--- src/rtl/echo_ranging_ctrl_pkg.sv ---
// Shared state encodings and the default 6 MHz timing constants for the echo ranging controller.
package echo_ranging_ctrl_pkg;

    localparam int DEF_TRIG_CYCLES         = 60;
    localparam int DEF_ECHO_TIMEOUT_CYCLES = 228000;
    localparam int DEF_PERIOD_CYCLES       = 360000;
    localparam int DEF_CNT_W               = 19;

    typedef enum logic [2:0] {
        ST_IDLE      = 3'd0,
        ST_TRIG      = 3'd1,
        ST_WAIT_RISE = 3'd2,
        ST_MEASURE   = 3'd3,
        ST_HOLDOFF   = 3'd4
    } state_t;

    // The repeat period must outlast trigger plus timeout and fit in the counter width.
    function automatic bit params_legal(input int trig, input int timeout,
                                        input int period, input int cnt_w);
        return (period > trig + timeout) && (period < (1 << cnt_w));
    endfunction

endpackage

--- src/rtl/echo_ranging_ctrl_if.sv ---
// Request/result bundle between the ranging controller and its environment.
interface echo_ranging_ctrl_if
    import echo_ranging_ctrl_pkg::*;
#(
    parameter int CNT_W = DEF_CNT_W
);

    logic             start;
    logic             auto_en;
    logic             echo;
    logic             trig;
    logic             busy;
    logic             dist_valid;
    logic [CNT_W-1:0] echo_cycles;
    logic             timeout;

    modport master (
        output start, auto_en, echo,
        input  trig, busy, dist_valid, echo_cycles, timeout
    );

    modport slave (
        input  start, auto_en, echo,
        output trig, busy, dist_valid, echo_cycles, timeout
    );

endinterface

--- src/rtl/echo_ranging_ctrl_echo_sync.sv ---
// Brings the asynchronous echo pin into the clk domain and flags its edges.
module echo_sync
    import echo_ranging_ctrl_pkg::*;
(
    input  logic clk,
    input  logic rst,
    input  logic echo,
    output logic echo_s,
    output logic rise,
    output logic fall
);

    logic meta;
    logic echo_q;

    always_ff @(posedge clk or posedge rst) begin
        if (rst) begin
            meta   <= 1'b0;
            echo_s <= 1'b0;
            echo_q <= 1'b0;
        end else begin
            meta   <= echo;
            echo_s <= meta;
            echo_q <= echo_s;
        end
    end

    assign rise = echo_s & ~echo_q;
    assign fall = ~echo_s & echo_q;

endmodule

--- src/rtl/echo_ranging_ctrl.sv ---
// Ultrasonic ranging sequencer: trigger pulse, echo width measurement, timeout and repeat-period holdoff.
module echo_ranging_ctrl
    import echo_ranging_ctrl_pkg::*;
#(
    parameter int TRIG_CYCLES         = DEF_TRIG_CYCLES,
    parameter int ECHO_TIMEOUT_CYCLES = DEF_ECHO_TIMEOUT_CYCLES,
    parameter int PERIOD_CYCLES       = DEF_PERIOD_CYCLES,
    parameter int CNT_W               = DEF_CNT_W
) (
    input logic                clk,
    input logic                rst,
    echo_ranging_ctrl_if.slave bus
);

    localparam logic [CNT_W-1:0] CNT_ONE      = CNT_W'(1);
    localparam logic [CNT_W-1:0] TRIG_LAST    = CNT_W'(TRIG_CYCLES - 1);
    localparam logic [CNT_W-1:0] TIMEOUT_LAST = CNT_W'(ECHO_TIMEOUT_CYCLES - 1);
    localparam logic [CNT_W-1:0] PERIOD_LAST  = CNT_W'(PERIOD_CYCLES - 1);

    state_t           state;
    logic             trig_r;
    logic             busy_r;
    logic             dist_valid_r;
    logic             timeout_r;
    logic [CNT_W-1:0] echo_cycles_r;
    logic [CNT_W-1:0] period_cnt;
    logic [CNT_W-1:0] to_cnt;
    logic [CNT_W-1:0] meas_cnt;

    logic echo_s;
    logic rise;
    logic fall;

    echo_sync u_echo_sync (
        .clk    (clk),
        .rst    (rst),
        .echo   (bus.echo),
        .echo_s (echo_s),
        .rise   (rise),
        .fall   (fall)
    );

    // period_cnt runs from the trigger rise through holdoff, so it also times the trigger width.
    always_ff @(posedge clk or posedge rst) begin
        if (rst) begin
            state         <= ST_IDLE;
            trig_r        <= 1'b0;
            busy_r        <= 1'b0;
            dist_valid_r  <= 1'b0;
            timeout_r     <= 1'b0;
            echo_cycles_r <= '0;
            period_cnt    <= '0;
            to_cnt        <= '0;
            meas_cnt      <= '0;
        end else begin
            dist_valid_r <= 1'b0;
            timeout_r    <= 1'b0;
            case (state)
                ST_IDLE: begin
                    period_cnt <= '0;
                    if (bus.start || bus.auto_en) begin
                        state  <= ST_TRIG;
                        trig_r <= 1'b1;
                        busy_r <= 1'b1;
                    end
                end
                ST_TRIG: begin
                    period_cnt <= period_cnt + CNT_ONE;
                    if (period_cnt == TRIG_LAST) begin
                        state  <= ST_WAIT_RISE;
                        trig_r <= 1'b0;
                        to_cnt <= '0;
                    end
                end
                ST_WAIT_RISE: begin
                    period_cnt <= period_cnt + CNT_ONE;
                    to_cnt     <= to_cnt + CNT_ONE;
                    if (rise) begin
                        state    <= ST_MEASURE;
                        meas_cnt <= CNT_ONE;
                    end else if (to_cnt >= TIMEOUT_LAST) begin
                        state     <= ST_HOLDOFF;
                        timeout_r <= 1'b1;
                    end
                end
                // A fall on the final timeout cycle still counts as a valid measurement.
                ST_MEASURE: begin
                    period_cnt <= period_cnt + CNT_ONE;
                    to_cnt     <= to_cnt + CNT_ONE;
                    if (fall) begin
                        state         <= ST_HOLDOFF;
                        echo_cycles_r <= meas_cnt;
                        dist_valid_r  <= 1'b1;
                    end else if (to_cnt >= TIMEOUT_LAST) begin
                        state     <= ST_HOLDOFF;
                        timeout_r <= 1'b1;
                    end else if (echo_s) begin
                        meas_cnt <= meas_cnt + CNT_ONE;
                    end
                end
                ST_HOLDOFF: begin
                    period_cnt <= period_cnt + CNT_ONE;
                    if (period_cnt == PERIOD_LAST) begin
                        if (bus.auto_en) begin
                            state      <= ST_TRIG;
                            trig_r     <= 1'b1;
                            period_cnt <= '0;
                        end else begin
                            state  <= ST_IDLE;
                            busy_r <= 1'b0;
                        end
                    end
                end
                default: begin
                    state  <= ST_IDLE;
                    trig_r <= 1'b0;
                    busy_r <= 1'b0;
                end
            endcase
        end
    end

    assign bus.trig        = trig_r;
    assign bus.busy        = busy_r;
    assign bus.dist_valid  = dist_valid_r;
    assign bus.timeout     = timeout_r;
    assign bus.echo_cycles = echo_cycles_r;

    param_legal_a: assert property (@(posedge clk) disable iff (rst)
        params_legal(TRIG_CYCLES, ECHO_TIMEOUT_CYCLES, PERIOD_CYCLES, CNT_W));

endmodule
--- src/flat_wrapper.sv ---
// flat-port wrapper written by rule: the top's interface ports become plain ports
module echo_ranging_ctrl_flat import echo_ranging_ctrl_pkg::*;
#(
    parameter int TRIG_CYCLES         = DEF_TRIG_CYCLES,
    parameter int ECHO_TIMEOUT_CYCLES = DEF_ECHO_TIMEOUT_CYCLES,
    parameter int PERIOD_CYCLES       = DEF_PERIOD_CYCLES,
    parameter int CNT_W               = DEF_CNT_W
)
  (clk, rst, bus_start, bus_auto_en, bus_echo, bus_trig, bus_busy, bus_dist_valid, bus_echo_cycles, bus_timeout);
  echo_ranging_ctrl_if #(.CNT_W(CNT_W)) bus_i ();
  input logic clk;
  input logic rst;
  input wire logic [$bits(bus_i.start)-1:0] bus_start;
  input wire logic [$bits(bus_i.auto_en)-1:0] bus_auto_en;
  input wire logic [$bits(bus_i.echo)-1:0] bus_echo;
  output wire logic [$bits(bus_i.trig)-1:0] bus_trig;
  output wire logic [$bits(bus_i.busy)-1:0] bus_busy;
  output wire logic [$bits(bus_i.dist_valid)-1:0] bus_dist_valid;
  output wire logic [$bits(bus_i.echo_cycles)-1:0] bus_echo_cycles;
  output wire logic [$bits(bus_i.timeout)-1:0] bus_timeout;
  assign bus_i.start = bus_start;
  assign bus_i.auto_en = bus_auto_en;
  assign bus_i.echo = bus_echo;
  assign bus_trig = bus_i.trig;
  assign bus_busy = bus_i.busy;
  assign bus_dist_valid = bus_i.dist_valid;
  assign bus_echo_cycles = bus_i.echo_cycles;
  assign bus_timeout = bus_i.timeout;
  echo_ranging_ctrl #(.TRIG_CYCLES(TRIG_CYCLES), .ECHO_TIMEOUT_CYCLES(ECHO_TIMEOUT_CYCLES), .PERIOD_CYCLES(PERIOD_CYCLES), .CNT_W(CNT_W)) u_core (.clk(clk), .rst(rst), .bus(bus_i));
endmodule
--- config.mk ---
export PLATFORM = asap7
export DESIGN_NAME = echo_ranging_ctrl_flat
export DESIGN_NICKNAME = d
export VERILOG_FILES = /design/src/rtl/echo_ranging_ctrl_pkg.sv /design/src/rtl/echo_ranging_ctrl_if.sv /design/src/rtl/echo_ranging_ctrl_echo_sync.sv /design/src/rtl/echo_ranging_ctrl.sv /design/src/flat_wrapper.sv
export SDC_FILE = /design/constraint.sdc
export NUM_CORES = 1
export LEC_CHECK = 0
export CORE_UTILIZATION = 63
export CORNER = TC
export CTS_CLUSTER_DIAMETER = 40
export DETAILED_ROUTE_END_ITERATION = 6
export DONT_BUFFER_PORTS = 1
export HOLD_SLACK_MARGIN = 3.0
export PLACE_DENSITY = 0.81
export SLEW_MARGIN = 40
export SYNTH_ARGS = -nofsm -noshare
export SYNTH_HDL_FRONTEND = slang
export SYNTH_HIERARCHICAL = 1
export SYNTH_MINIMUM_KEEP_SIZE = 0
export SYNTH_SLANG_ARGS = --single-unit
--- constraint.sdc ---
# times in ps, capacitances in fF
create_clock -name clk -period 440 [get_ports clk]
set_clock_uncertainty 20 [all_clocks]
set_input_delay 88 -clock clk [delete_from_list [all_inputs] [get_ports clk]]
set_output_delay 88 -clock clk [all_outputs]
set_load 3 [all_outputs]
==> reports/qor.yml, run 1 <==
status: "complete, no violations"
hp-class: "primary input to async pin"
cp_top_family: "simple AND/OR/NAND/NOR gates"
wl_m4_um: 91
drv_slew: 0
synthDistinctLibCells: 32
yosys.area.top_type: "DFFASRHQNx1"
critPathBufInv: 0
syn2layout_area_growth_pct: 10.4
pwr-share-seq: 0.459
synth-seq-cells: 86
setup_viol: 0
multi_input_area_um2: 30.7
nets: 568
insertion_delay_ps: 67
relSlewSlack: 0.553
slowest_delay_ps: 85
vias: 4515
grt_overflow: 0
cts_root_buf: "BUFx2"
finalCritPeriodShare: 0.919
tightest_slew_ps: 143
syn-cell-area_um2: 67.8
layout_common_cells: "DFFASRHQNx1, TIEHIx1, INVx1, OR3x1"
dp_worst_setup_slack_ps: 48.5
cp_cell_sequence: "OR5x1, OR5x1, AO31x2, NAND2x1, NOR3x1, AO32x1"
wl_m2_um: 392
die_y_um: 12.4
post-route-drc-count: 0
grt_max_degree: 53
switching_share: 0.315
clock.fmax_mhz: 2470
crit_cells: 6
routed_via_density: 7.02
startpoint_type: "register"
leakagePower_nw: 55.6
routabilityCongestion: 0.543
start_util: 0.641
internal-power_uw: 192
critPathArrivalTime_ps: 446
drt-total-wl_um: 1140
dp.cells: 623
combPwrFrac: 0.048
place_area_um2: 72.8
grt_pass1_wl_um: 1880
first_pass_iters: 4
setup_slack_ps: 35.6
synth_flop_cell: "DFFASRHQNx1"
rsz0062_at_grt: "false"
avgSynthCellArea_um2: 0.142
route.detailed.wl_per_inst_um: 1.77
drv_cap: 0
fillers: 529
die-area_um2: 153
clock_path_buffers: 2
seq_area_um2: 32.6
path_clk_slew_ps: 42
cp_max_fo: 18
peakVddDrop_uv: 1780
cp_common_cell: "OR5x1"
tns_ps: 0
power_frac_clock: 0.493
totalPowerFinal_uw: 280
htree_levels: 3
whs_ps: 6.65
drt_iter0_markers: 177
synthArstFlopShare: 1.00
die_w_um: 12.4
final_area_um2: 74.8
synth_warnings: 34
ant_nets: 0
grt_pass1_vias: 4187
core-area_um2: 106
ios: 28
core.rowCount: 38
endpoint_kind: "register"
final_cells: 643
fin_crit_ps: 404
cts_buffers: 9
crit_type: "register to register"
power.switching_uw: 88.5
wl_m3_um: 625
power_density_mw_per_mm2: 3750
groute.usage.overall: 0.0939
cts_tree: "built"
synth_cells: 476
cts_resized: 0
finalHoldViolations: 0
slowest_stage: "DFFASRHQNx1"
post-dp-hpwl_um: 799
yosysSeqAreaShare: 0.481
drive_above_1_share: 0.213
ys_top_cells_by_area: "DFFASRHQNx1, OA21x2, INVx1, OR3x1, NAND2x1"
cts_sinks: 86
port_buffers: 0
cp_data_required_time_ps: 481
synthDominantCellAreaShare: 0.481
n_antenna_cell: 0
postLayoutCoreUtil: 0.707
reg2reg_depth: 6
==> cell usage after synthesis (all sizes together) (12+ instances only) <==
master      n
AND4       14
AND2       25
OA21       28
AO21       15
INV        66
BUF        19
OR3        33
AO32       14
OAI21      14
AND3       27
NOR2       31
OR4        12
DFFASRHQN  86
OR2        12
NAND2      31
==> power groups by stage <==
stage	clock [mW]	sequential [mW]	combinational [mW]
2_1_floorplan	0	0.134	0.0109
3_3_place_gp	0	0.134	0.0124
3_5_place_dp	0	0.134	0.0124
4_1_cts	0.139	0.129	0.0132
5_1_grt	0.145	0.129	0.0146
6_report	0.138	0.129	0.0135
==> final timing paths <==
check,start,to,slack (ps)
max,u_core/to_cnt[2]$_DFFE_PP0P_,u_core/meas_cnt[5]$_DFFE_PP0P_,36
min,rst,u_core/bus.busy$_DFFE_PP0P_,7
max reg2reg,u_core/to_cnt[2]$_DFFE_PP0P_,u_core/meas_cnt[5]$_DFFE_PP0P_,36
min reg2reg,u_core/u_echo_sync/meta$_DFF_PP0_,u_core/u_echo_sync/echo_s$_DFF_PP0_,26
max in group asynchronous,rst,u_core/meas_cnt[6]$_DFFE_PP0P_,283
min in group clk,bus_echo,u_core/u_echo_sync/meta$_DFF_PP0_,12
==> timing repair <==
item	4_1_cts	5_1_grt
endpoints found under the hold margin	5	0
hold buffers	5	0
setup buffers	0	0
==> kinds of logic after synthesis <==
kind of cell | synth area share
and+or+nand+nor | 0.271
AOI/OAI and AO/OA | 0.145
DFF | 0.481
buffers and inverters | 0.0647
xor gates and xnor gates | 0.0355
other | 0.00129
adders and majority gates | 0.00194
==> worst reg2reg max path, stage delays in order, from the launching register on <==
cell and delay, ps:
DFFASRHQNx1 85, OR5x1 65, OR5x1 54, AO31x2 27, NAND2x1 30, NOR3x1 64, AO32x1 56
==> area by class of cell <==
type	count	share of cell area
multi-input cells	303	0.410
flip-flops and latches	86	0.436
clock buffers	14	0.0207
tie cells	86	0.0503
inverters	66	0.0394
clock inverters	1	0.00117
well taps	76	0.0296
repair buffers	11	0.0127
==> flip-flops by register name, summed over array words and instances (netlist names), 3 cells and up <==
name,cells
u_core/state,3
u_core/bus.echo_cycles,19
u_core/meas_cnt,19
u_core/to_cnt,19
u_core/period_cnt,19
==> metal layers <==
metal | vias to the layer above | global-route usage | share of wire
M1 | 1705 | - | -
M2 | 2527 | 0.201 | 0.35
M3 | 254 | 0.210 | 0.55
M4 | 29 | 0.0205 | 0.080
M5 | 0 | 0.0264 | 0.022
M6 | 0 | 0 | 0
M7 | - | 0 | 0
No activity file was read; power rests on OpenSTA's default activity.
==> inputs of run 2 (changes only) <==
--- a/config.mk
+++ b/config.mk
@@ -11,7 +11,7 @@
 export DETAILED_ROUTE_END_ITERATION = 6
 export DONT_BUFFER_PORTS = 1
 export HOLD_SLACK_MARGIN = 3.0
-export PLACE_DENSITY = 0.81
+export PLACE_DENSITY = 0.85
 export SLEW_MARGIN = 40
 export SYNTH_ARGS = -nofsm -noshare
 export SYNTH_HDL_FRONTEND = slang
==> run 2 against run 1 <==
  * Global-route usage up 0.13 points
  * Fmax down 0.96%
  * Total power down 3.5%
  * Die area unchanged
  * Clock-buffer cell count unchanged
  * Critical path depth unchanged
  * Wire length down 0.35%
==> reports/qor.yml, run 2 (synthesis gave the netlist of run 1 again) <==
status: "complete, no violations"
cts_resized: 0
cts_root_buf: "BUFx2"
n_antenna_cell: 0
fin_crit_ps: 408
rsz0062_at_grt: "false"
cts_buffers: 9
clock_path_buffers: 2
wl_m4_um: 103
routabilityCongestion: 0.519
cp_max_fo: 7
insertion_delay_ps: 67
path_clk_slew_ps: 39
cts_tree: "built"
postLayoutCoreUtil: 0.706
clock.fmax_mhz: 2450
nets: 569
setup_viol: 0
layout_common_cells: "DFFASRHQNx1, TIEHIx1, INVx1, OR3x1"
crit_type: "register to register"
finalHoldViolations: 0
drt_iter0_markers: 122
drv_slew: 0
grt_pass1_wl_um: 1900
leakagePower_nw: 55.4
die_w_um: 12.4
dp.cells: 623
groute.usage.overall: 0.0952
slowest_stage: "DFFASRHQNx1"
grt_max_degree: 53
core-area_um2: 106
ios: 28
critPathArrivalTime_ps: 452
critPathBufInv: 0
die-area_um2: 153
wl_m2_um: 381
post-route-drc-count: 0
start_util: 0.641
cp_cell_sequence: "OR4x1, OR4x1, OR4x1, OR3x2, OR4x1, AO32x1"
cp_data_required_time_ps: 484
ant_nets: 0
final_cells: 643
grt_overflow: 0
first_pass_iters: 6
routed_via_density: 7.02
syn2layout_area_growth_pct: 10.2
startpoint_type: "register"
port_buffers: 0
post-dp-hpwl_um: 805
finalCritPeriodShare: 0.928
htree_levels: 3
fillers: 553
cp_top_family: "simple AND/OR/NAND/NOR gates"
peakVddDrop_uv: 1900
cp_common_cell: "OR4x1"
wl_m3_um: 623
slowest_delay_ps: 81
hp-class: "primary input to register"
grt_pass1_vias: 4193
cts_sinks: 86
endpoint_kind: "register"
drive_above_1_share: 0.213
tightest_slew_ps: 140
relSlewSlack: 0.562
drt-total-wl_um: 1130
die_y_um: 12.4
core.rowCount: 38
route.detailed.wl_per_inst_um: 1.76
power_density_mw_per_mm2: 3620
drv_cap: 0
vias: 4517
tns_ps: 0
-- run 2: per-layer routing --
layer,share of wire,global-route usage,vias to the layer above
M7,0,0,-
M2,0.34,0.201,2507
M3,0.55,0.211,274
M5,0.020,0.0294,0
M4,0.091,0.0221,30
M6,0,0,0
M1,-,-,1706
-- run 2: worst paths after layout --
path | cells after the start | slack [ps] | endpoint | startpoint
hold reg to reg | 1 | 27 | u_core/u_echo_sync/echo_s$_DFF_PP0_ | u_core/u_echo_sync/meta$_DFF_PP0_
hold / removal | 2 | 12 | u_core/u_echo_sync/meta$_DFF_PP0_ | bus_echo
setup reg to reg | 6 | 32 | u_core/meas_cnt[18]$_DFFE_PP0P_ | u_core/meas_cnt[0]$_DFFE_PP0P_
setup / recovery | 6 | 32 | u_core/meas_cnt[18]$_DFFE_PP0P_ | u_core/meas_cnt[0]$_DFFE_PP0P_
max in group asynchronous | 3 | 264 | u_core/bus.echo_cycles[5]$_DFFE_PP0P_ | rst
min in group asynchronous | 2 | 26 | u_core/period_cnt[4]$_DFFE_PP0P_ | rst
-- run 2: worst reg2reg max path: cells and delay by family (launching register included) --
kind	cells	stage delay [ps]
compound gates	1	31
simple gates	5	273
flops	1	81
-- run 2: final cells by class --
type | count | area, um^2 | area share
Inverter | 66 | 2.95 | 0.0394
Multi-Input combinational cell | 303 | 30.7 | 0.411
Tie cell | 86 | 3.76 | 0.0504
Sequential cell | 86 | 32.6 | 0.436
Tap cell | 76 | 2.22 | 0.0297
Clock buffer | 14 | 1.46 | 0.0195
Timing Repair Buffer | 12 | 1.02 | 0.0137
-- run 2: timing repair --
action / in CTS / in global routing
hold endpoints to repair: 5 / 5
setup buffers: 0 / 0
hold buffers: 5 / 1
-- run 2: metrics by stage --
step	power, mW	setup WS (ps)	area (um^2)	hold slack, ps
after floorplan	0.145	46.6	71.5	26.6
after global placement	0.146	44.0	72.8	28.6
after detailed placement	0.146	39.4	72.8	28.5
after CTS	0.270	33.2	74.6	7.14
after global routing	0.280	23.6	74.7	3.57
final	0.271	31.7	74.7	11.6
-- run 2: where the power goes --
group | total [mW] | switching [mW] | internal (mW)
clock | 0.128 | 0.0733 | 0.0550
combinational | 0.0136 | 0.0116 | 0.00193
sequential | 0.129 | 0.000322 | 0.128
total | 0.271 | 0.0852 | 0.185
==> inputs of run 3 (changes only) <==
--- a/config.mk
+++ b/config.mk
@@ -10,6 +10,7 @@
 export CTS_CLUSTER_DIAMETER = 40
 export DETAILED_ROUTE_END_ITERATION = 6
 export DONT_BUFFER_PORTS = 1
+export GPL_TIMING_DRIVEN = 0
 export HOLD_SLACK_MARGIN = 3.0
 export PLACE_DENSITY = 0.85
 export SLEW_MARGIN = 40
==> run 3 against run 2 <==
  * Die area unchanged
  * Sequential power about the same
  * Total power increased by 0.26%
  * Non-clock buffer count increased by 16
  * Register-to-register slack got worse by 9 ps
  * Worst hold slack improved by 5.4 ps
  * Largest cell class unchanged
  * Highest routed layer unchanged
  * Combinational power increased by 12%
  * First-iteration DRC count decreased by 3.3%
  * Global-route usage increased by 0.24 points
  * Core utilization increased by 1.5 points
==> reports/qor.yml, run 3 (synthesis gave the netlist of run 1 again) <==
layout_common_cells: "DFFASRHQNx1, TIEHIx1, INVx1, BUFx2, OR3x1"
finalHoldViolations: 0
wl_m4_um: 104
drt-total-wl_um: 1160
leakagePower_nw: 58.2
tightest_slew_ps: 76.5
relSlewSlack: 0.761
cts_resized: 0
groute.usage.overall: 0.0976
fin_crit_ps: 417
postLayoutCoreUtil: 0.721
nets: 585
setup_viol: 0
core-area_um2: 106
status: "complete, no violations"
grt_pass1_vias: 4341
grt_pass1_wl_um: 1950
hp-class: "primary input to register"
routabilityCongestion: 0.518
critPathArrivalTime_ps: 464
cp_common_cell: "OR4x1"
post-dp-hpwl_um: 851
die_y_um: 12.4
clock.fmax_mhz: 2400
startpoint_type: "register"
wl_m2_um: 385
tns_ps: 0
cp_max_fo: 7
cts_tree: "built"
cts_buffers: 9
ant_nets: 0
die_w_um: 12.4
power_density_mw_per_mm2: 3550
cts_sinks: 86
final_cells: 660
path_clk_slew_ps: 39
cp_cell_sequence: "OR4x1, OR4x1, BUFx6f, OR4x1, OR3x2, OR4x1, AO32x1"
clock_path_buffers: 2
first_pass_iters: 3
port_buffers: 0
vias: 4627
route.detailed.wl_per_inst_um: 1.75
drive_above_1_share: 0.236
n_antenna_cell: 0
die-area_um2: 153
reg2reg_depth: 7
post-route-drc-count: 0
totalPowerFinal_uw: 271
grt_overflow: 0
drv_slew: 0
finalCritPeriodShare: 0.949
cts_root_buf: "BUFx2"
cp_data_required_time_ps: 486
dp.cells: 638
htree_levels: 3
start_util: 0.641
drv_cap: 0
core.rowCount: 38
drt_iter0_markers: 118
endpoint_kind: "register"
ios: 28
crit_type: "register to register"
insertion_delay_ps: 68
peakVddDrop_uv: 1580
slowest_stage: "DFFASRHQNx1"
min_path_cells: 2
grt_max_degree: 33
cts_setup_buffers: 0
wl_m3_um: 641
rsz0062_at_grt: "false"
routed_via_density: 7.01
postCtsHoldBufs: 5
syn2layout_area_growth_pct: 12.6
slowest_delay_ps: 89
## run 3: changes by cell type in the layout (fill, tap and decap cells not counted), sizes merged
cell | before | now
BUF | 26 | 41
INV | 66 | 68
## run 3: where the power goes
group	switching [mW]	internal (mW)	total, mW	leakage, nW
clock network	0.0760	0.0513	0.127	1.71
registers	0.000322	0.128	0.129	12.4
logic	0.0120	0.00328	0.0153	44.0
total	0.0883	0.183	0.271	58.2
## run 3: final timing paths
| path | startpoint | end | slack [ps] |
|---|---|---|---|
| worst min-delay path | bus_auto_en | u_core/bus.busy$_DFFE_PP0P_ | 17 |
| worst max register to register | u_core/meas_cnt[1]$_DFFE_PP0P_ | u_core/meas_cnt[18]$_DFFE_PP0P_ | 23 |
| worst min register to register | u_core/u_echo_sync/meta$_DFF_PP0_ | u_core/u_echo_sync/echo_s$_DFF_PP0_ | 28 |
| min in group asynchronous | rst | u_core/period_cnt[12]$_DFFE_PP0P_ | 23 |
| worst max-delay path | u_core/meas_cnt[1]$_DFFE_PP0P_ | u_core/meas_cnt[18]$_DFFE_PP0P_ | 23 |
| max in group asynchronous | rst | u_core/meas_cnt[4]$_DFFE_PP0P_ | 301 |
## run 3: metrics by stage
stage / cell area [um^2] / hold slack, ps / setup WS [ps]
5_1_grt: 76.3 / 11.7 / 16.4
2_1_floorplan: 71.5 / 26.6 / 46.6
3_3_place_gp: 73.7 / 28.3 / 33.1
6_report: 76.3 / 17.0 / 22.6
4_1_cts: 76.2 / 6.57 / 26.9
3_5_place_dp: 74.4 / 30.4 / 29.5
## run 3: cell type report
type                       instances  area (um^2)
timing repair buffer               9         1.15
tie                               86         3.76
multi-input combinational        303         30.7
buffer                            19         1.46
sequential                        86         32.6
inverter                          66         2.97
clock buffer                      13         1.31
tap                               76         2.22
clock inverter                     2        0.160
fill                             524         29.5
## run 3: routing by layer
| metal | global-route usage | vias to the layer above | share of wire |
|---|---|---|---|
| M7 | 0 | - | 0 |
| M6 | 0 | 0 | 0 |
| M5 | 0.0264 | 0 | 0.021 |
| M4 | 0.0211 | 31 | 0.090 |
| M3 | 0.218 | 277 | 0.55 |
| M2 | 0.211 | 2580 | 0.33 |
| M1 | - | 1739 | - |
## run 3: worst max-delay path, delay by kind of cell (launching register included)
kind	cells	cell delay, ps
buffers and inverters	1	23
AOI/OAI and AO/OA	1	30
DFF	1	89
and+or+nand+nor	5	252
